<file path="config.mk">
export PLATFORM = asap7
export DESIGN_NAME = commit_fifo_mw
export DESIGN_NICKNAME = d
export VERILOG_FILES = /design/src/rtl/commit_trace_pkg.sv /design/src/rtl/commit_fifo_mw.sv
export SDC_FILE = /design/constraint.sdc
export NUM_CORES = 1
export LEC_CHECK = 0
export BUFFER_PORTS_ARGS = -buffer_cell BUFx2_ASAP7_75t_R
export CAP_MARGIN = 10
export CORE_ASPECT_RATIO = 0.6
export CORE_UTILIZATION = 35
export CORNER = BC
export DETAILED_ROUTE_END_ITERATION = 6
export PLACE_DENSITY_LB_ADDON = 0.1
export SLEW_MARGIN = 30
export SYNTH_ARGS = -nofsm -noshare
export SYNTH_HDL_FRONTEND = slang
export SYNTH_SLANG_ARGS = --single-unit
</file>
<file path="constraint.sdc">
# times in ps, capacitances in fF
create_clock -name clk -period 590 [get_ports clk]
set_clock_uncertainty 5 [all_clocks]
set_input_delay 29.5 -clock clk [delete_from_list [all_inputs] [get_ports clk]]
set_output_delay 29.5 -clock clk [all_outputs]
set_load 10 [all_outputs]
</file>
<file path="src/rtl/commit_trace_pkg.sv">
// commit_trace_pkg: shared types for the commit trace checker.
//   - record type enum, packed commit record {type, A, B}
//   - checker state enum and field width constants
// Optional feature macro used by the checker: COMMIT_CHK_LOAD_EN
package commit_trace_pkg;

   localparam int unsigned TYPE_W  = 2;
   localparam int unsigned FIELD_W = 16;
   localparam int unsigned REG_W   = 3;
   localparam int unsigned REC_W   = TYPE_W + 2 * FIELD_W;

   typedef enum logic [TYPE_W-1:0] {
      REC_REG   = 2'd0,
      REC_LOAD  = 2'd1,
      REC_STORE = 2'd2,
      REC_HALT  = 2'd3
   } recType_e;

   typedef struct packed {
      recType_e             recType;
      logic [FIELD_W-1:0]   fieldA;
      logic [FIELD_W-1:0]   fieldB;
   } commitRec_t;

   typedef enum logic [1:0] {
      ST_RUN      = 2'd0,
      ST_DONE     = 2'd1,
      ST_MISMATCH = 2'd2,
      ST_ERROR    = 2'd3
   } chkState_e;

   function automatic commitRec_t mkRec(input recType_e t, input logic [FIELD_W-1:0] a,
                                        input logic [FIELD_W-1:0] b);
      commitRec_t r;
      r.recType = t;
      r.fieldA  = a;
      r.fieldB  = b;
      return r;
   endfunction

endpackage

</file>
<file path="src/rtl/commit_fifo_mw.sv">
// commit_fifo_mw: 3-write / 1-read record FIFO.
//   pushCnt       : number of wrData slots (from index 0) written this cycle
//   wrData        : up to three compacted records
//   pop           : consume head (caller guarantees non-empty)
//   head_c        : current head record
//   count_c       : occupancy
//   overflowRej_c : this cycle's pushes would exceed DEPTH; none are written
module commit_fifo_mw
   import commit_trace_pkg::*;
#(
   parameter int unsigned DEPTH = 8
) (
   input  logic                    clk,
   input  logic                    rst,
   input  logic [1:0]              pushCnt,
   input  commitRec_t [2:0]        wrData,
   input  logic                    pop,
   output commitRec_t              head_c,
   output logic [$clog2(DEPTH):0]  count_c,
   output logic                    overflowRej_c
);

   localparam int unsigned IDX_W = $clog2(DEPTH);
   localparam int unsigned PTR_W = IDX_W + 1;
   localparam int unsigned SUM_W = PTR_W + 1;

   logic [PTR_W-1:0] wrPtr;
   logic [PTR_W-1:0] rdPtr;
   commitRec_t       mem [DEPTH];
   logic [SUM_W-1:0] nextOcc_c;

   // Pointers carry one extra bit so full and empty are distinguishable.
   assign count_c       = wrPtr - rdPtr;
   assign head_c        = mem[rdPtr[IDX_W-1:0]];
   assign nextOcc_c     = SUM_W'(count_c) + SUM_W'(pushCnt) - SUM_W'(pop);
   assign overflowRej_c = nextOcc_c > SUM_W'(DEPTH);

   // Storage and pointers; a rejected cycle still pops.
   always_ff @(posedge clk or posedge rst) begin
      if (rst) begin
         wrPtr <= '0;
         rdPtr <= '0;
         for (int unsigned i = 0; i < DEPTH; i++) mem[IDX_W'(i)] <= '0;
      end else begin
         if (pop) rdPtr <= rdPtr + PTR_W'(1);
         if (!overflowRej_c) begin
            for (int unsigned i = 0; i < 3; i++) begin
               if (i < 32'(pushCnt)) mem[IDX_W'(wrPtr + PTR_W'(i))] <= wrData[2'(i)];
            end
            wrPtr <= wrPtr + PTR_W'(pushCnt);
         end
      end
   end

endmodule

</file>
==> results of run 1 <==
[cells by family (layout without fill, tap and decap cells)]
family,Yosys count,count (layout)
buf+inv,513,686
fa+ha+maj,3,3
other cells,1,280
simple gates,226,226
xor+xnor,11,11
compound gates,1037,1037
flops,280,280
[metal layers]
metal | wire length, um | global-route usage | vias to the layer above | share of wire
M2 | 4290 | 0.354 | 14771 | 0.40
M1 | - | - | 8389 | -
M4 | 1690 | 0.0510 | 242 | 0.16
M6 | 5 | 0 | 0 | 0.00046
M3 | 4550 | 0.236 | 2466 | 0.42
M5 | 259 | 0.0182 | 6 | 0.024
M7 | 0 | 0 | - | 0
[through the flow]
step	cells	power, W	utilization
after floorplan	2350	0.00554	-
after global placement	2515	0.00604	0.371
after detailed placement	2517	0.00606	0.372
after CTS	2723	0.00671	0.397
after global routing	2726	0.00694	0.398
final	2726	0.00676	0.398
[power by group through the flow]
stage | Clock, W | Combinational [W] | Sequential [W]
floorplan | 0 | 0.00396 | 0.00158
global route | 0.000607 | 0.00473 | 0.00160
detailed placement | 0 | 0.00446 | 0.00160
CTS | 0.000586 | 0.00454 | 0.00159
global placement | 0 | 0.00444 | 0.00160
finish | 0.000586 | 0.00459 | 0.00159
[registers in the layout (all words and copies together), names as in the netlist]
register and cells:
mem 272, wrPtr 4, rdPtr 4
[cells in the final DEF (no fill, tap or decap), drive strengths merged, types with 2 or more instances in the layout]
cell,Yosys,routed
OR3,36,36
TIEHI,1,280
FA,2,2
NOR2,37,37
XNOR2,10,10
AND4,16,16
INV,284,286
OA211,103,103
NAND2,113,113
AND3,13,13
OR2,2,2
OA31,2,2
AO21,340,340
BUF,229,400
AND2,5,5
OA33,9,9
DFFASRHQN,280,280
OA21,307,307
AND5,3,3
AO222,273,273
[layout make-up]
| type | count | area share |
|---|---|---|
| multi-input combinational | 1277 | 0.457 |
| clock buffer | 27 | 0.0206 |
| tie | 280 | 0.0384 |
| sequential | 280 | 0.333 |
| timing repair buffer | 373 | 0.0925 |
| clock inverter | 2 | 0.000503 |
| inverter | 284 | 0.0392 |
| tap | 203 | 0.0186 |
[worst paths after layout]
check                      slack [ps]  cells past startpoint              endpoint                  from
setup / recovery                   67                      8         overflowRej_c  rdPtr[1]$_DFFE_PP0P_
hold reg to reg                    51                      3  mem[125]$_DFFE_PP0P_  mem[125]$_DFFE_PP0P_
setup reg to reg                   91                      9  mem[160]$_DFFE_PP0P_  rdPtr[1]$_DFFE_PP0P_
hold / removal                      4                      5  mem[178]$_DFFE_PP0P_                   rst
min in group clk                    7                      4  mem[197]$_DFFE_PP0P_            wrData[27]
max in group asynchronous         496                      6  mem[224]$_DFFE_PP0P_                   rst
[cells in the mapped netlist (all sizes together)]
master,count
TIEHI,1
AOI21,1
XNOR2,10
FA,2
OA222,1
AO211,1
OR3,36
OR2,2
AO222,273
OR4,1
OA211,103
OA31,2
NAND2,113
BUF,229
OA21,307
DFFASRHQN,280
XOR2,1
OA33,9
AND3,13
AND2,5
NOR2,37
AND5,3
INV,284
AND4,16
AO21,340
MAJ,1
[critical path: stages, from the launching register on]
cell,delay (ps)
DFFASRHQNx1_ASAP7_75t_R,52
INVx1_ASAP7_75t_R,11
BUFx3_ASAP7_75t_R,40
FAx1_ASAP7_75t_R,90
OR4x1_ASAP7_75t_R,38
OA33x2_ASAP7_75t_R,53
BUFx6f_ASAP7_75t_R,49
NAND2x1_ASAP7_75t_R,36
BUFx2_ASAP7_75t_R,33
[timing repair]
item	4_1_cts	5_1_grt
setup buffers	0	0
hold buffers	177	0
endpoints found under the hold margin	301	0
==> reports/metrics.csv, run 1 <==
stage;metric;value;unit
drt;Iter 0 DRT Violations;761;
layout;P&R area growth vs syn;12.5;%
die;boundary pin count;146;
clock_tree;clock transition at the register clock pins on the worst setup and hold paths after CTS;17;ps
clock_tree;count of cells resized by post-cts repair;0;
global_route;global router's overall resource usage;0.133;
pwr;part of the total power dissipated in combinational logic;0.679;
worst_setup_path;endpoint kind of the worst setup timing path;output pin;
layout;number of fill cells;4066;
worst_setup_path;worst-path maximum fanout;129;
min_path;class of the tightest hold or removal check;input port to asynchronous set/reset pin;
worst_setup_path;signal arrival time at the worst endpoint;489;ps
logic_synthesis;simple-gate area share of the yosys netlist;0.0721;
worst_setup_path;sort of element at the start of the critical path;flip-flop;
drt;number of iterations in the first detailed-routing pass;4;
clock_tree;number of H-tree branching levels;1;
sta;pin slew with the least headroom to its limit;209;ps
drt;via/cell ratio;9.49;
clock_tree;clock sink total;280;
logic_synthesis;count of cell types in the netlist;34;
drt;remaining design rule violation count;0;
logic_synthesis;top-area cell type share of the netlist area;0.374;
global_route;first-pass GRT wire length;14.8;mm
placed_design;global placement routability congestion;0.556;
logic_synthesis;share of the synthesized area in compound gates (AO/OA/AOI/OAI);0.434;
clock_tree;clock buffer depth;3;
clock_tree;clock root buffer master;BUFx8_ASAP7_75t_R;
die;area of the core;802;um^2
sta;worst setup slack after layout;66.7;ps
sta;Setup TNS;0;ps
pwr;part of the power in registers;0.235;
logic_synthesis;cell type with the largest total area after synthesis;DFFASRHQNx1_ASAP7_75t_R;
pwr;Worst IR Drop VDD;9.17;mV
sta;Finish-stage setup viols;0;
layout;Post-Layout Inst Area;319;um^2
placed_design;cell area reported after detailed placement;298;um^2
layout;post-layout net count;2622;
sta;slew margin rel.;0.348;
layout;antenna diode count;0;
pwr;switching power share of the total;0.428;
logic_synthesis;FF+latch count, synth;280;
layout;area of combinational cells with multiple inputs;146;um^2
die;cell row count;81;
clock_tree;number of buffers added by the clock tree synthesis step;17;
clock_tree;Clock Latency Late Sink;68;ps
pwr;net switching power;0.00289;W
logic_synthesis;main combinational cell family by area after synthesis;compound AO/OA/AOI/OAI gates;
logic_synthesis;cell area after synthesis;284;um^2
layout;flip-flop and latch area;106;um^2
logic_synthesis;synthesized-area fraction occupied by xor and xnor cells;0.00633;
logic_synthesis;Yosys Warn Count;1;
sta;final worst hold slack;3.90;ps
worst_setup_path;endpoint required time on the critical path;556;ps
global_route;vias in the first global route;21257;
die;die area;932;um^2
worst_setup_path;WS Path Type;flip-flop to output pin;
clock_tree;TritonCTS clock tree;built;
placed_design;pre-CTS worst setup slack;115;ps
layout;share of layout cells above drive strength 1;0.446;
sta;RSZ-0062 raised after global routing;no;
outcome;result of the run;finished, final reports clean;
pwr;Internal Power;0.00387;W
sta;Period Utilization, post-route;0.887;
drt;mean routed wirelength per cell;3.96;um
die;initial core utilization;0.354;
drt;vias after detailed routing;25874;
sta;max-slew violations;0;
logic_synthesis;synthesized netlist cell count;2071;
job;max capacitance violation total;0;
logic_synthesis;cells taking the most area after synthesis;DFFASRHQNx1_ASAP7_75t_R 37%, AO222x2_ASAP7_75t_R 17%, OA21x2_ASAP7_75t_R 11%, AO21x1_ASAP7_75t_R 10%, INVx1_ASAP7_75t_R 4.4%;
sta;top achievable clock speed;1910;MHz
logic_synthesis;sequential area share after synthesis;0.374;
pwr;leakage power;164;nW
sta;time the worst path needs with I/O delays and setup;523;ps
pwr;clock share of power;0.087;
logic_synthesis;average footprint of a synthesized cell;0.137;um^2
global_route;overflow left after global routing;0;
placed_design;hpwl dp;5.47;mm
placed_design;IO Port Bufs;145;
drt;total wire length;10.8;mm
die;Die Y-Extent;24.0;um
sta;number of failing hold endpoints at the final stage;0;
pwr;Pwr per Cell Area;21200;nW/um^2
logic_synthesis;synthesized-area fraction occupied by adder cells;0.00190;
global_route;pin count of the biggest net entering global routing;130;
die;horizontal die dimension;38.7;um
drt;remaining antenna violation count after routing;0;
Note: power is estimated with default switching activity, not from simulation.
==> run 2, diff against run 1 <==
- ABC_AREA: unset -> 1
==> reports/metrics.csv, run 2 <==
stage;metric;value;unit;change
logic_synthesis;Yosys Warn Count;1;;unchanged
global_route;most congested layer reported by global routing;M2;;unchanged
layout;flip-flop and latch area;106;um^2;unchanged
clock_tree;clock sink total;280;;unchanged
drt;remaining antenna violation count after routing;0;;unchanged
drt;length of routed wiring on M2;5.44;mm;was 4.29 mm
drt;total wire length;12.8;mm;was 10.8 mm
job;max capacitance violation total;0;;unchanged
global_route;vias in the first global route;25404;;was 21.3k
sta;time the worst path needs with I/O delays and setup;492;ps;was 523 ps
placed_design;hpwl dp;7.81;mm;was 5.47 mm
sta;Period Utilization, post-route;0.834;;was 0.887
global_route;M4 track utilization from global routing;0.0291;;was 0.0510
worst_setup_path;most prevalent standard cell on the critical path;NOR2x1_ASAP7_75t_R;;
worst_setup_path;Bufs and invs on worst path;4;;unchanged
worst_setup_path;longest individual stage delay on the worst path;80;ps;was 90 ps
worst_setup_path;worst-path cell chain;NAND2x1 -> INVx1 -> FAx1 -> NOR2x1 -> INVx1 -> NOR2x2 -> NAND2x1 -> NOR2x1 -> NOR2x1 -> NAND2x2 -> BUFx3 -> BUFx2;;was INVx1 -> BUFx3 -> FAx1 -> OR4x1 -> OA33x2 -> BUFx6f -> NAND2x1 -> BUFx2
sta;RSZ-0062 raised after global routing;no;;unchanged
logic_synthesis;cell area after synthesis;398;um^2;was 284 um^2
sta;Finish-stage setup viols;0;;unchanged
logic_synthesis;cells taking the most area after synthesis;DFFASRHQNx1_ASAP7_75t_R 27%, NAND3x2_ASAP7_75t_R 15%, AO21x1_ASAP7_75t_R 11%, OAI21x1_ASAP7_75t_R 10%, NAND2x2_ASAP7_75t_R 8.0%;;was DFFASRHQNx1_ASAP7_75t_R 37%, AO222x2_ASAP7_75t_R 17%, OA21x2_ASAP7_75t_R 11%, AO21x1_ASAP7_75t_R 10%, INVx1_ASAP7_75t_R 4.4%
worst_setup_path;WS Path Type;flip-flop to output pin;;unchanged
clock_tree;Clock Latency Late Sink;68;ps;about the same
layout;number of fill cells;5287;;was 4066
die;Die Y-Extent;28.1;um;was 24.0 um
drt;M4 routed WL;1.27;mm;was 1.69 mm
worst_setup_path;signal arrival time at the worst endpoint;458;ps;was 489 ps
sta;slew margin rel.;0.224;;was 0.348
logic_synthesis;FF+latch count, synth;280;;unchanged
global_route;pin count of the biggest net entering global routing;114;;was 130
layout;area of combinational cells with multiple inputs;246;um^2;was 146 um^2
layout;antenna diode count;0;;unchanged
global_route;M2 layer usage reported by global route;0.313;;was 0.354
layout;most flop-heavy register;mem;;unchanged
logic_synthesis;average footprint of a synthesized cell;0.146;um^2;was 0.137 um^2
global_route;first-pass GRT wire length;18.0;mm;was 14.8 mm
global_route;grt M3 use;0.224;;was 0.236
clock_tree;clock transition at the register clock pins on the worst setup and hold paths after CTS;14;ps;was 17 ps
min_path;class of the tightest hold or removal check;input port to asynchronous set/reset pin;;unchanged
logic_synthesis;commonest register cell after synthesis;DFFASRHQNx1_ASAP7_75t_R;;unchanged
drt;remaining design rule violation count;0;;unchanged
logic_synthesis;top-area cell type share of the netlist area;0.267;;was 0.374
layout;flip-flop count of the largest register, all copies and words added;272;;unchanged
sta;Setup TNS;0;ps;unchanged
die;boundary pin count;146;;unchanged
clock_tree;number of buffers added by the clock tree synthesis step;18;;was 17
global_route;overflow left after global routing;0;;unchanged
worst_setup_path;CP max-delay cell;DFFASRHQNx1_ASAP7_75t_R;;was FAx1_ASAP7_75t_R
logic_synthesis;share of flip-flops with an asynchronous set or reset;1.00;;unchanged
logic_synthesis;cell type with the largest total area after synthesis;DFFASRHQNx1_ASAP7_75t_R;;unchanged
clock_tree;clock root buffer master;BUFx16f_ASAP7_75t_R;;was BUFx8_ASAP7_75t_R
placed_design;global placement routability congestion;0.567;;was 0.556
worst_setup_path;endpoint kind of the worst setup timing path;output pin;;unchanged
drt;number of iterations in the first detailed-routing pass;4;;unchanged
drt;via/cell ratio;8.64;;was 9.49
clock_tree;TritonCTS clock tree;built;;unchanged
global_route;global router's overall resource usage;0.118;;was 0.133
layout;post-layout net count;3240;;was 2622
drt;mean routed wirelength per cell;3.79;um;was 3.96 um
drt;vias after detailed routing;29202;;was 25.9k
logic_synthesis;leading post-synthesis cells by instance count;510 x AO21x1_ASAP7_75t_R, 345 x OAI21x1_ASAP7_75t_R, 318 x INVx1_ASAP7_75t_R;;was 340 x AO21x1_ASAP7_75t_R, 307 x OA21x2_ASAP7_75t_R, 282 x INVx1_ASAP7_75t_R
clock_tree;clock buffer depth;3;;unchanged
logic_synthesis;sequential area share after synthesis;0.267;;was 0.374
layout;share of layout cells above drive strength 1;0.294;;was 0.446
drt;Iter 0 DRT Violations;578;;was 761
logic_synthesis;count of cell types in the netlist;37;;was 34
die;initial core utilization;0.353;;was 0.354
worst_setup_path;sort of element at the start of the critical path;flip-flop;;unchanged
die;die area;1280;um^2;was 932 um^2
placed_design;IO Port Bufs;145;;unchanged
worst_setup_path;worst-path maximum fanout;18;;was 129
worst_setup_path;endpoint required time on the critical path;556;ps;about the same
die;cell row count;96;;was 81
sta;top achievable clock speed;2030;MHz;was 1910 MHz
layout;commonest non-fill, non-tap cells in the layout;510 x AO21x1_ASAP7_75t_R, 345 x OAI21x1_ASAP7_75t_R, 316 x INVx1_ASAP7_75t_R;;was 340 x AO21x1_ASAP7_75t_R, 325 x BUFx2_ASAP7_75t_R, 307 x OA21x2_ASAP7_75t_R
logic_synthesis;synthesized netlist cell count;2726;;was 2071
drt;M3 layer wire length in the routed design;5.83;mm;was 4.55 mm
die;area of the core;1130;um^2;was 802 um^2
sta;number of failing hold endpoints at the final stage;0;;unchanged
layout;Largest regs;mem x272, rdPtr x4, wrPtr x4;;unchanged
logic_synthesis;most frequent cell after synthesis;AO21x1_ASAP7_75t_R;;unchanged
clock_tree;number of setup buffers added after CTS;0;;unchanged
clock_tree;number of H-tree branching levels;1;;unchanged
layout;P&R area growth vs syn;7.57;%;was 12.5%
die;horizontal die dimension;45.5;um;was 38.7 um
layout;most common library cell in the layout ignoring fill and taps;AO21x1_ASAP7_75t_R;;unchanged
sta;pin slew with the least headroom to its limit;248;ps;was 209 ps
worst_setup_path;gate family responsible for the most delay along the worst path;simple AND/OR/NAND/NOR gates;;was buffers and inverters
sta;max-slew violations;0;;unchanged
outcome;result of the run;finished, final reports clean;;unchanged
-- run 2: kinds of logic (layout without fill, tap and decap cells) --
| group | after synthesis | after routing | synth area share |
|---|---|---|---|
| adder cells (fa/ha/maj) | 3 | 3 | 0.00136 |
| other | 1 | 280 | 0.000110 |
| AND/OR/NAND/NOR | 688 | 688 | 0.302 |
| flip-flops | 280 | 280 | 0.267 |
| AO/OA/AOI/OAI | 1130 | 1130 | 0.308 |
| XOR/XNOR | 14 | 14 | 0.00568 |
| buffers and inverters | 610 | 744 | 0.116 |
-- run 2: worst register-to-register path, stage delays in order (launching register included) --
cell,delay (ps)
DFFASRHQNx1_ASAP7_75t_R,80
INVx4_ASAP7_75t_R,20
NOR2x2_ASAP7_75t_R,15
NAND2x2_ASAP7_75t_R,16
NOR2x2_ASAP7_75t_R,37
AND2x4_ASAP7_75t_R,55
OR3x4_ASAP7_75t_R,88
INVx2_ASAP7_75t_R,100
OAI21x1_ASAP7_75t_R,36
NAND2x2_ASAP7_75t_R,14
-- run 2: layer usage --
layer	part of all wire	vias up
M1	-	9637
M2	0.42	17275
M3	0.46	2092
M4	0.099	196
M5	0.020	2
M6	0.00023	0
M7	0	-
-- run 2: stage by stage --
step | utilization | hold slack (ps) | setup WS, ps | instances | cell area [um^2]
floorplan | - | 31.6 | 21.5 | 3005 | 410
global placement | 0.360 | 39.8 | 123 | 3191 | 405
detailed placement | 0.360 | 40.4 | 123 | 3191 | 405
CTS | 0.378 | 0.299 | 87.0 | 3374 | 426
global route | 0.380 | 2.88 | 74.9 | 3380 | 428
finish | 0.380 | 6.57 | 97.9 | 3380 | 428
-- run 2: area by class of cell --
cell class              instances  area share
clock buffers                  24      0.0208
clock inverters                 4    0.000716
inverters                     332      0.0351
multi-input cells            1835       0.574
flip-flops and latches        280       0.248
well taps                     241      0.0164
tie cells                     280      0.0286
repair buffers                384      0.0757
-- run 2: timing repair --
action	in CTS	in global routing
hold buffers	155	0
resized for setup	0	0
endpoints found under the hold margin	198	0
-- run 2: final timing paths --
kind	start	endpoint	slack, ps	depth (start not counted)
worst min register to register	wrPtr[3]$_DFFE_PP0P_	wrPtr[3]$_DFFE_PP0P_	40	1
worst min-delay path	rst	mem[46]$_DFFE_PP0P_	7	4
worst max-delay path	wrPtr[0]$_DFFE_PP0P_	overflowRej_c	98	12
min in group clk	wrData[20]	mem[190]$_DFFE_PP0P_	8	5
worst max register to register	wrPtr[2]$_DFFE_PP0P_	mem[96]$_DFFE_PP0P_	109	9
max in group asynchronous	rst	mem[28]$_DFFE_PP0P_	425	5
Power of run 2 is left out: the tool's default activity adds up to more than one toggle a clock period on the data nets, which glitch-free logic cannot reach.
==> run 3, diff against run 2 <==
- ABC_AREA: 1 -> 0
- clock period: 590 -> 490 ps (I/O delays scaled with it)
==> reports/metrics.csv, run 3 (same netlist as run 1, synthesis figures left out) <==
stage;metric;value;unit;change
sta;pin slew with the least headroom to its limit;234;ps;was 248 ps
outcome;result of the run;finished, final reports clean;;unchanged
layout;share of layout cells above drive strength 1;0.474;;was 0.294
placed_design;hpwl dp;5.42;mm;was 7.81 mm
worst_setup_path;endpoint required time on the critical path;551;ps;was 556 ps
worst_setup_path;WS Path Type;flip-flop to flip-flop;;was flip-flop to output pin
die;area of the core;802;um^2;was 1130 um^2
pwr;leakage power;170;nW;
sta;Finish-stage setup viols;0;;unchanged
clock_tree;clock root buffer master;BUFx8_ASAP7_75t_R;;was BUFx16f_ASAP7_75t_R
sta;Setup TNS;0;ps;unchanged
die;boundary pin count;146;;unchanged
die;Die Y-Extent;24.0;um;was 28.1 um
worst_setup_path;signal arrival time at the worst endpoint;516;ps;was 458 ps
clock_tree;number of setup buffers added after CTS;0;;unchanged
worst_setup_path;sort of element at the start of the critical path;flip-flop;;unchanged
die;die area;932;um^2;was 1280 um^2
sta;RSZ-0062 raised after global routing;no;;unchanged
drt;total wire length;10.9;mm;was 12.8 mm
drt;Iter 0 DRT Violations;917;;was 578
layout;most common library cell in the layout ignoring fill and taps;BUFx2_ASAP7_75t_R;;was AO21x1_ASAP7_75t_R
layout;commonest non-fill, non-tap cells in the layout;448 x BUFx2_ASAP7_75t_R, 340 x AO21x1_ASAP7_75t_R, 307 x OA21x2_ASAP7_75t_R;;was 510 x AO21x1_ASAP7_75t_R, 345 x OAI21x1_ASAP7_75t_R, 316 x INVx1_ASAP7_75t_R
clock_tree;clock sink total;280;;unchanged
drt;vias after detailed routing;26782;;was 29.2k
pwr;net switching power;0.00353;W;
die;cell row count;81;;was 96
global_route;vias in the first global route;22082;;was 25.4k
worst_setup_path;worst-path maximum fanout;90;;was 18
drt;mean routed wirelength per cell;3.81;um;was 3.79 um
clock_tree;TritonCTS clock tree;built;;unchanged
clock_tree;number of buffers added by the clock tree synthesis step;17;;was 18
min_path;class of the tightest hold or removal check;input port to asynchronous set/reset pin;;unchanged
global_route;first-pass GRT wire length;15.0;mm;was 18.0 mm
layout;Largest regs;mem x272, rdPtr x4, wrPtr x4;;unchanged
layout;P&R area growth vs syn;16.2;%;was 7.57%
global_route;pin count of the biggest net entering global routing;123;;was 114
pwr;part of the power in registers;0.226;;
pwr;Tot Pwr;0.00831;W;
clock_tree;Clock Latency Late Sink;70;ps;was 68 ps
pwr;Internal Power;0.00477;W;
clock_tree;clock buffer depth;3;;unchanged
clock_tree;clock transition at the register clock pins on the worst setup and hold paths after CTS;15;ps;was 14 ps
pwr;Pwr per Cell Area;25200;nW/um^2;
die;initial core utilization;0.354;;was 0.353
sta;Period Utilization, post-route;0.929;;
drt;number of iterations in the first detailed-routing pass;4;;unchanged
sta;time the worst path needs with I/O delays and setup;455;ps;
drt;remaining antenna violation count after routing;0;;unchanged
sta;top achievable clock speed;2200;MHz;
pwr;part of the total power dissipated in combinational logic;0.686;;
sta;max-slew violations;0;;unchanged
drt;via/cell ratio;9.35;;was 8.64
layout;flip-flop count of the largest register, all copies and words added;272;;unchanged
worst_setup_path;endpoint kind of the worst setup timing path;flip-flop;;was output pin
job;max capacitance violation total;0;;unchanged
sta;worst setup slack after layout;34.9;ps;was 97.9 ps
global_route;global router's overall resource usage;0.134;;was 0.118
layout;post-layout net count;2760;;was 3240
global_route;overflow left after global routing;0;;unchanged
pwr;clock share of power;0.088;;
placed_design;IO Port Bufs;145;;unchanged
drt;remaining design rule violation count;0;;unchanged
sta;number of failing hold endpoints at the final stage;0;;unchanged
placed_design;global placement routability congestion;0.562;;was 0.567
layout;antenna diode count;0;;unchanged
die;horizontal die dimension;38.7;um;was 45.5 um
pwr;switching power share of the total;0.425;;
pwr;Worst IR Drop VDD;10.2;mV;
clock_tree;number of H-tree branching levels;1;;unchanged
sta;slew margin rel.;0.267;;was 0.224
placed_design;pre-CTS worst setup slack;81.6;ps;was 123 ps
layout;most flop-heavy register;mem;;unchanged
==> run 3: worst paths after layout <==
path | depth (start not counted) | endpoint | slack, ps | start
min reg2reg | 3 | mem[9]$_DFFE_PP0P_ | 51 | mem[9]$_DFFE_PP0P_
max | 10 | mem[16]$_DFFE_PP0P_ | 35 | rdPtr[0]$_DFFE_PP0P_
max reg2reg | 10 | mem[16]$_DFFE_PP0P_ | 35 | rdPtr[0]$_DFFE_PP0P_
min in group clk | 4 | mem[227]$_DFFE_PP0P_ | 4 | wrData[57]
min | 6 | mem[204]$_DFFE_PP0P_ | 2 | rst
max in group asynchronous | 8 | mem[165]$_DFFE_PP0P_ | 319 | rst
==> run 3: cell type report <==
type | instances | area, um^2
inverters | 284 | 12.5
multi-input cells | 1277 | 146
tie cells | 280 | 12.2
clock buffers | 24 | 6.53
fillers | 4088 | 472
repair buffers | 511 | 39.5
clock inverters | 5 | 0.729
flip-flops and latches | 280 | 106
well taps | 203 | 5.92
==> run 3: timing repair <==
action | in CTS | in global routing
hold buffers | 303 | 0
gates resized for setup | 0 | 0
hold endpoints to repair | 357 | 0
==> run 3: power groups by stage <==
stage / Sequential (W) / Combinational, W / Clock (W)
final: 0.00188 / 0.00570 / 0.000732
after global routing: 0.00190 / 0.00587 / 0.000759
after CTS: 0.00188 / 0.00563 / 0.000733
after detailed placement: 0.00190 / 0.00540 / 0
after global placement: 0.00190 / 0.00539 / 0
after floorplan: 0.00188 / 0.00477 / 0
==> run 3: layer usage <==
metal	track usage	vias up	wire length, um
M7	0	-	0
M6	0	0	0
M5	0.0190	2	266
M4	0.0479	234	1660
M3	0.243	2548	4710
M2	0.354	15332	4270
M1	-	8666	-
==> run 3: worst max-delay path, cell delays in order, from the launching register on <==
cell	delay, ps
DFFASRHQNx1_ASAP7_75t_R	44
BUFx3_ASAP7_75t_R	47
XNOR2x1_ASAP7_75t_R	37
INVx4_ASAP7_75t_R	7
OR3x1_ASAP7_75t_R	22
OR4x1_ASAP7_75t_R	27
OA33x2_ASAP7_75t_R	60
BUFx6f_ASAP7_75t_R	37
AO21x1_ASAP7_75t_R	44
OA21x2_ASAP7_75t_R	14
BUFx2_ASAP7_75t_R	13
==> run 3: per-stage QoR <==
stage	instance area, um^2	hold WS (ps)	instances	utilization
4_1_cts	328	0.0834	2860	0.409
5_1_grt	330	0.164	2864	0.411
2_1_floorplan	296	26.6	2350	-
3_3_place_gp	299	44.5	2528	0.373
3_5_place_dp	299	44.7	2528	0.373
6_report	330	2.16	2864	0.411
